File: config.mk
export PLATFORM = asap7
export DESIGN_NAME = issue_port_sched
export DESIGN_NICKNAME = d
export VERILOG_FILES = /design/src/rtl/sched_pkg.sv /design/src/rtl/msb_psel_gen.sv /design/src/rtl/issue_port_sched.sv
export SDC_FILE = /design/constraint.sdc
export NUM_CORES = 1
export LEC_CHECK = 0
export BUFFER_PORTS_ARGS = -buffer_cell BUFx3_ASAP7_75t_R
export CORE_MARGIN = 1
export CORE_UTILIZATION = 42
export CORNER = WC
export CTS_BUF_LIST = BUFx16f_ASAP7_75t_R
export DETAILED_ROUTE_END_ITERATION = 6
export SLEW_MARGIN = 10
export SYNTH_ARGS = -nofsm -noshare
export SYNTH_HDL_FRONTEND = slang
export SYNTH_SLANG_ARGS = --single-unit
File: constraint.sdc
# times in ps, capacitances in fF
create_clock -name clock -period 2140 [get_ports clock]
set_clock_uncertainty 10 [all_clocks]
set_input_delay 107 -clock clock [delete_from_list [all_inputs] [get_ports clock]]
set_output_delay 107 -clock clock [all_outputs]
set_load 5 [all_outputs]
File: src/rtl/sched_pkg.sv
// Shared types and index helpers for the issue-port scheduler.
package sched_pkg;
   localparam int SCHED_WIDTH = 16;
   localparam int SCHED_REQS  = 5;
   localparam int SCHED_IDX_W = $clog2(SCHED_WIDTH);

   typedef logic [SCHED_IDX_W-1:0] idx_t;
   typedef logic [SCHED_WIDTH-1:0] mask_t;

   function automatic idx_t oh2idx(input mask_t oh);
      idx_t idx;
      idx = '0;
      for (int i = 0; i < SCHED_WIDTH; i++) begin
         if (oh[i]) idx = idx | idx_t'(i);
      end
      return idx;
   endfunction

   function automatic mask_t idx2oh(input idx_t idx);
      return mask_t'(1) << idx;
   endfunction
endpackage

File: src/rtl/msb_psel_gen.sv
// Multi-grant selector: gnt_bus[j] is the j-th highest set request bit (one-hot).
module msb_psel_gen #(
   parameter int WIDTH = 16,
   parameter int REQS  = 5
) (
   input  logic [WIDTH-1:0]           req,
   output logic [REQS-1:0][WIDTH-1:0] gnt_bus,
   output logic [WIDTH-1:0]           gnt,
   output logic                       empty
);
   logic [WIDTH-1:0] remain;
   logic [WIDTH-1:0] pick;

   always_comb begin
      remain  = req;
      gnt_bus = '0;
      gnt     = '0;
      pick    = '0;
      for (int j = 0; j < REQS; j++) begin
         pick = '0;
         // Ascending scan: the last set bit seen is the highest one.
         for (int i = 0; i < WIDTH; i++) begin
            if (remain[i]) begin
               pick    = '0;
               pick[i] = 1'b1;
            end
         end
         gnt_bus[j] = pick;
         gnt        = gnt | pick;
         remain     = remain & ~pick;
      end
   end

   assign empty = ~|req;
endmodule

File: src/rtl/issue_port_sched.sv
// Pending-request pool feeding REQS registered issue ports, highest index first.
module issue_port_sched
   import sched_pkg::*;
#(
   parameter int WIDTH = SCHED_WIDTH,
   parameter int REQS  = SCHED_REQS,
   parameter int IDX_W = $clog2(WIDTH)
) (
   input  logic                       clock,
   input  logic                       reset_n,
   input  logic [WIDTH-1:0]           set_valid,
   input  logic                       flush,
   input  logic [REQS-1:0]            port_ready,
   output logic [REQS-1:0]            port_valid,
   output logic [REQS-1:0][IDX_W-1:0] port_idx,
   output logic [WIDTH-1:0]           pending,
   output logic                       empty
);
   localparam int SLOT_W = $clog2(REQS + 1);

   logic [WIDTH-1:0]           pending_q;
   logic [WIDTH-1:0]           held;
   logic [WIDTH-1:0]           clr;
   logic [WIDTH-1:0]           eligible;
   logic [REQS-1:0][WIDTH-1:0] gnt_bus;
   logic [WIDTH-1:0]           gnt_unused;
   logic                       empty_unused;
   logic [REQS-1:0]            valid_nxt;
   logic [REQS-1:0][IDX_W-1:0] idx_nxt;
   logic [SLOT_W-1:0]          slot;

   // An accepted entry is still held this cycle, so it cannot be re-granted now.
   always_comb begin
      held = '0;
      clr  = '0;
      for (int k = 0; k < REQS; k++) begin
         if (port_valid[k]) begin
            held = held | idx2oh(port_idx[k]);
            if (port_ready[k]) clr = clr | idx2oh(port_idx[k]);
         end
      end
   end

   assign eligible = pending_q & ~held;

   msb_psel_gen #(.WIDTH(WIDTH), .REQS(REQS)) u_psel (
      .req     (eligible),
      .gnt_bus (gnt_bus),
      .gnt     (gnt_unused),
      .empty   (empty_unused)
   );

   // Grant j lands on the j-th free port; surplus grants stay waiting.
   always_comb begin
      slot      = '0;
      valid_nxt = port_valid;
      idx_nxt   = port_idx;
      for (int k = 0; k < REQS; k++) begin
         if (~port_valid[k] | port_ready[k]) begin
            valid_nxt[k] = |gnt_bus[slot];
            if (|gnt_bus[slot]) idx_nxt[k] = oh2idx(gnt_bus[slot]);
            slot = slot + SLOT_W'(1);
         end
      end
   end

   always_ff @(posedge clock or negedge reset_n) begin
      if (!reset_n) begin
         pending_q  <= '0;
         port_valid <= '0;
         port_idx   <= '0;
      end else if (flush) begin
         pending_q  <= '0;
         port_valid <= '0;
      end else begin
         pending_q  <= (pending_q & ~clr) | set_valid;
         port_valid <= valid_nxt;
         port_idx   <= idx_nxt;
      end
   end

   assign pending = pending_q;
   assign empty   = ~|pending_q & ~|port_valid;
endmodule
==> impl_results.md, run 1 <==
* Pint at 0.000133 W
* Vias per cell at 10.1
* Synth unique cells at 48
* Final WL at 4670 um
* Critical path cell sequence: INVx1 > OR4x1 > AND4x1 > NAND2x1 > AND2x2 > AOI22x1 > AOI221x1 > NAND2x2 > OA21x2 > OA31x2 > OA211x2 > AND4x1 > AOI211x1 > AOI21x1
* Hold path startpoint: set_valid[11]
* Worst VDD drop at 0.570 mV
* DR WL M3 at 2230 um
* Setup TNS at 0 ps
* First-pass GRT wire length at 6720 um
* Largest net degree at the start of global routing at 42
* Worst Max-Slew Pin Slew at 275 ps
* Max layer used: M7
* Cell Pwr Density at 2230 nW/um2
* Most frequent cells in the layout: AND2x2 (86), AO21x1 (82), INVx1 (79), AND3x1 (79), OR3x1 (72)
* Critical path class: reg2reg
* Setup-failing EPs final at 0
* Proportion of power drawn by combinational gates at approximately 80%
* Synth area leaders: DFFASRHQNx1 (12%), AND2x2 (5.7%), AO21x1 (5.5%)
* Buffers on Ports at 65
* Initial drt markers at 479
* Number of global-route vias before repair at 11000
* Worst path slowest cell: DFFASRHQNx1
* Crit path max fanout at 22
* Setup crit start: port_idx[13]$_DFFE_PN0P_
* Max-cap violations at 0
* CP Launch Type: flop
* CTS tree: built
* Vias at 13300
* Most common cell after layout, fill and taps aside: AND2x2
* Fill cell count at 1664
* DRT Pass-1 Iters at 4
* Worst relative slew slack at between 10% and 20%
* Max incr delay on CP at roughly 160 ps
* Net count, final at 1207
* Clock Power Share at 7.0%
* Cell row count at 65
* CTS Sinks at 41
* Flops & latches, synth at 41
* Latest clock arrival within the worst-skew pair at 59 ps
* Fmax at between 700 and 800 MHz
* CTS root buffer: BUFx16f
* M4 routed WL at 719 um
* Hold-fix buffers, CTS at 0
* Die area at approximately 390 um2
* Routed Antenna Nets at 0
* Critical path data arrival time at 1340 ps
* Fin crit period at 1327 ps
* Data required, critical path at 2153 ps
* Seq pwr share at between 10% and 20%
* # H-tree levels at 2
* Clk slew on worst S/H paths at 19 ps
* Sw Share at 55.8%
* Outcome: finished clean
* Initial Utilization at 42.4%
* WL/cell at 3.56 um
* Area Overhead vs Synth at 4.64%
* Worst r2r src: port_idx[13]$_DFFE_PN0P_
* Buffer depth of the longest clock path at 2
* Warnings, synthesis at 1
* Fin. Hold Viols at 0
* Wl on M2 at 1520 um
* Syn avg cell area at 0.114 um2
* Diode count at 0
* Worst path bufs/invs at 1
* RSZ-0062 raised after global routing: no
* Total gr overflow at 0
* # resized after CTS at 0
* Total global-route track usage at 14.1%
* Pleak at 1430 nW
* Share of cells above drive strength 1 at 30.9%
* Die H at between 15 and 20 um
* I/O pins at 66
* HP Class: in2reg
* Synth top area share at between 10% and 20%
* CTS Buf Count at 5
* Post-CTS setup buffer count at 0
* Cell Area, Synth at 131 um2
* Total power at a little over 0.0003 W
* Top cell by count, worst path: AND4x1
* Residual DRC count at 0
* Delay-heaviest family, CP: simple AND/OR/NAND/NOR gates
* Routability Congestion at 0.671
* CP endpoint kind: flop
* Max-slew violations at 0
* Hpwl dp at 3610 um
* Leading area contributor after synthesis: DFFASRHQNx1
* Chip width at 19.7 um
* Core ar. at 309 um2
* Switching power of the nets at approximately 0.00017 W
* Ratio of final minimum period to clock period at 62.0%
* Register area share after synthesis at 11.9%
* Gate Count Post-Synth at 1148
==> path summary, 6_finish.rpt <==
kind	depth (start not counted)	slack, ps	endpoint
min reg2reg	2	114	pending[8]$_DFF_PN0_
min in group asynchronous	1	71	pending[13]$_DFF_PN0_
min	3	63	pending[11]$_DFF_PN0_
max reg2reg	14	813	port_idx[14]$_DFFE_PN0P_
max	14	813	port_idx[14]$_DFFE_PN0P_
max in group asynchronous	1	2003	port_valid[2]$_DFFE_PN0P_
==> cell usage after synthesis, drive strengths merged <==
cell / number
AND2: 87
AND3: 80
AND4: 46
AND5: 14
AO21: 82
AO211: 5
AO22: 5
AO221: 18
AO222: 1
AO31: 15
AO32: 45
AO33: 11
AOI21: 38
AOI211: 18
AOI22: 13
AOI221: 10
BUF: 86
DFFASRHQN: 41
FA: 1
INV: 88
MAJ: 8
NAND2: 60
NAND3: 10
NOR2: 45
NOR3: 15
OA21: 48
OA211: 40
OA221: 1
OA222: 1
OA31: 16
OA33: 1
OAI21: 15
OAI22: 1
OR2: 21
OR3: 72
OR4: 49
OR5: 28
TIEHI: 1
XNOR2: 12
==> cells by family after synthesis <==
kind of cell / Yosys count / share of synthesized area, %
xor gates and xnor gates: 12 / 1.47
other: 1 / 0.0334
AOI/OAI and AO/OA: 384 / 37.6
adders and majority gates: 9 / 0.958
buffers and inverters: 174 / 8.86
and+or+nand+nor: 527 / 39.2
DFF: 41 / 11.9
==> layout make-up <==
cell class | count | area (um2) | area share (%)
clock buffers | 5 | 1.60 | 1.17
clock inverters | 3 | 0.262 | 0.192
well taps | 130 | 3.79 | 2.77
inverters | 88 | 3.98 | 2.91
tie cells | 41 | 1.79 | 1.31
flip-flops and latches | 41 | 15.5 | 11.4
multi-input cells | 932 | 104 | 75.7
repair buffers | 73 | 6.27 | 4.58
==> tightest hold or removal path, cell delays in order <==
cell and delay [ps]:
BUFx3 21, INVx1 12, AOI21x1 13
==> power by group through the flow <==
stage | logic, W | clock network [W] | registers [W]
2_1_floorplan | 0.000221 | 0 | 0.0000270
3_3_place_gp | 0.000238 | 0 | 0.0000405
3_5_place_dp | 0.000237 | 0 | 0.0000404
4_1_cts | 0.000238 | 0.0000214 | 0.0000401
5_1_grt | 0.000249 | 0.0000219 | 0.0000410
6_report | 0.000243 | 0.0000213 | 0.0000407
==> layer usage <==
metal	global-route usage [%]	vias to the layer above
M5	3.87	6
M1	-	4477
M7	0.117	-
M6	0	2
M3	28.4	1473
M2	32.4	7162
M4	3.84	189
==> through the flow <==
step / std cells / hold WS [ps] / setup slack, ps / utilization [%] / instance area [um2]
final: 1313 / 63.0 / 813 / 44.3 / 137
after global routing: 1313 / 63.9 / 801 / 44.3 / 137
after CTS: 1313 / 62.8 / 843 / 44.3 / 137
after detailed placement: 1305 / 112 / 847 / 43.7 / 135
after global placement: 1305 / 110 / 847 / 43.7 / 135
after floorplan: 1188 / 68.8 / 1068 / - / 133
==> state kept, by name, indices dropped and copies added (netlist names) <==
signal / cells
pending: 16
port_idx: 20
port_valid: 5
Note: power is estimated with default switching activity, not from simulation.
==> run 2, diff against run 1 <==
- clock period: 2140 -> 1080 ps (I/O delays scaled with it)
==> impl_results.md, run 2 (synthesis gave the netlist of run 1 again) <==
* Routed Antenna Nets at 0 (unchanged)
* Fin crit period at 1063 ps (-264 ps)
* HP Class: in2reg
* Buffers on Ports at 65 (unchanged)
* Clk slew on worst S/H paths at 17 ps (about the same)
* Critical path class: reg2reg
* I/O pins at 66 (unchanged)
* CTS Sinks at 41 (unchanged)
* Hpwl dp at 3790 um (+5.1%)
* Worst VDD drop at 1.41 mV (+150%)
* Most common cell after layout, fill and taps aside: BUFx2
* Multi-input logic area at 104 um2 (+0.15%)
* Register area at 15.5 um2 (unchanged)
* Latest clock arrival within the worst-skew pair at 59 ps (about the same)
* M4 routed WL at 698 um (-2.9%)
* DR WL M3 at 2280 um (+2.1%)
* Most flops, register: port_idx
* Crit path max fanout at 21 (-4.5%)
* Chip width at 19.7 um (unchanged)
* Vias per cell at 9.58 (-5.5%)
* Total power at 0.000647 W (+110%)
* Worst Max-Slew Pin Slew at 199 ps (-75.4 ps)
* Die area at 386 um2 (unchanged)
* CP Launch Type: flop
* Net count, final at 1316 (+9.0%)
* Share of cells above drive strength 1 at 37.2% (+6.3 points)
* CTS tree: built
* Worst relative slew slack at 37.7% (+24 points)
* Total gr overflow at 0 (unchanged)
* Ratio of final minimum period to clock period at 98.4% (+36 points)
* CTS Buf Count at 5 (unchanged)
* Wl on M2 at 1600 um (+5.1%)
* Fin. Hold Viols at 0 (unchanged)
* Outcome: finished clean
* Number of global-route vias before repair at 11300 (+2.7%)
* Data required, critical path at 1097 ps (-1056 ps)
* Initial drt markers at 529 (+10%)
* Total global-route track usage at 14.1% (about the same)
* Diode count at 0 (unchanged)
* RSZ-0062 raised after global routing: no
* Fmax at 941 MHz (+25%)
* Final core occ at 47.2% (+2.9 points)
* Setup TNS at 0 ps (unchanged)
* WL/cell at 3.31 um (-6.9%)
* Final WL at 4710 um (+0.83%)
* CTS root buffer: BUFx16f
* Max-cap violations at 0 (unchanged)
* # H-tree levels at 2 (unchanged)
* Pleak at 1590 nW (+11%)
* Cell row count at 65 (unchanged)
* Vias at 13600 (+2.3%)
* Critical path data arrival time at 1080 ps (-260 ps)
* Area Overhead vs Synth at 11.4%
* Routability Congestion at 0.703 (+4.7%)
* Residual DRC count at 0 (unchanged)
* Buffer depth of the longest clock path at 2 (unchanged)
* CP endpoint kind: flop
* Worst hold slack at 10.5 ps (-52.5 ps)
* Core ar. at 309 um2 (unchanged)
* Fill cell count at 1701 (+2.2%)
* Cell Pwr Density at 4440 nW/um2 (+99%)
* Largest net degree at the start of global routing at 42 (unchanged)
* Initial Utilization at 42.4% (unchanged)
* DRT Pass-1 Iters at 6 (+2)
* Most frequent cells in the layout: BUFx2 (102), AND2x2 (85), AO21x1 (81)
* Die H at 19.7 um (unchanged)
* First-pass GRT wire length at 6740 um (+0.21%)
* Max-slew violations at 0 (unchanged)
* Setup-failing EPs final at 0 (unchanged)
* Max reg flops at 20 (unchanged)
run 2: changes by cell type in the layout (fill, tap and decap cells not counted), sizes merged:
| cell | delta |
|---|---|
| BUF | +109 |
run 2: per-layer routing:
layer | up-vias | global-route usage [%] | share of wire (%)
M1 | 4696 | - | -
M2 | 7362 | 33.1 | 34
M3 | 1416 | 29.0 | 48
M4 | 142 | 3.23 | 15
M5 | 2 | 2.96 | 2.9
M6 | 0 | 0 | 0
M7 | - | 0 | 0
run 2: path summary, 6_finish.rpt:
check	startpoint	end	slack [ps]	cells past startpoint
max	port_valid[1]$_DFFE_PN0P_	port_idx[17]$_DFFE_PN0P_	17	17
min	set_valid[6]	pending[6]$_DFF_PN0_	11	3
max reg2reg	port_valid[1]$_DFFE_PN0P_	port_idx[17]$_DFFE_PN0P_	17	17
min reg2reg	port_idx[1]$_DFFE_PN0P_	port_idx[1]$_DFFE_PN0P_	114	2
max in group asynchronous	reset_n	port_idx[3]$_DFFE_PN0P_	993	1
min in group asynchronous	reset_n	pending[12]$_DFF_PN0_	20	1
run 2: area by class of cell:
type / count / area share [%]
Clock inverter: 3 / 0.180
Clock buffer: 5 / 1.10
Timing Repair Buffer: 182 / 10.2
Sequential cell: 41 / 10.7
Tie cell: 41 / 1.23
Inverter: 88 / 2.75
Tap cell: 130 / 2.60
Multi-Input combinational cell: 932 / 71.2
run 2: worst max-delay path: stages (launching register included):
cell and delay (ps):
DFFASRHQNx1 120, BUFx2 60, NOR2x1 32, INVx1 33
BUFx2 91, AND3x1 65, AND2x2 53, NOR2x1 45
AND2x2 61, OA211x2 58, OAI21x1 34, OAI21x1 28
AOI21x1 44, AND3x1 71, OA211x2 53, AND2x2 31
AND5x1 74, OA211x2 52
run 2: where the power goes:
group	leakage, nW	switching [W]	total (W)	internal (W)
Clock	39.6	0.0000165	0.0000426	0.0000261
Combinational	1450	0.000318	0.000542	0.000223
Sequential	105	0.0000154	0.0000617	0.0000461
run 2: per-stage QoR:
stage | worst slack, ps | instances | area [um2]
global placement | 21.1 | 1398 | 142
CTS | 15.7 | 1406 | 144
finish | 16.9 | 1422 | 146
floorplan | 8.43 | 1188 | 133
global route | 3.76 | 1422 | 146
detailed placement | 20.5 | 1398 | 142
run 2: timing repair:
action	CTS	global route
gates resized for setup	0	7
endpoints found under the setup margin	0	11
setup buffers	0	16
hold buffers	0	0
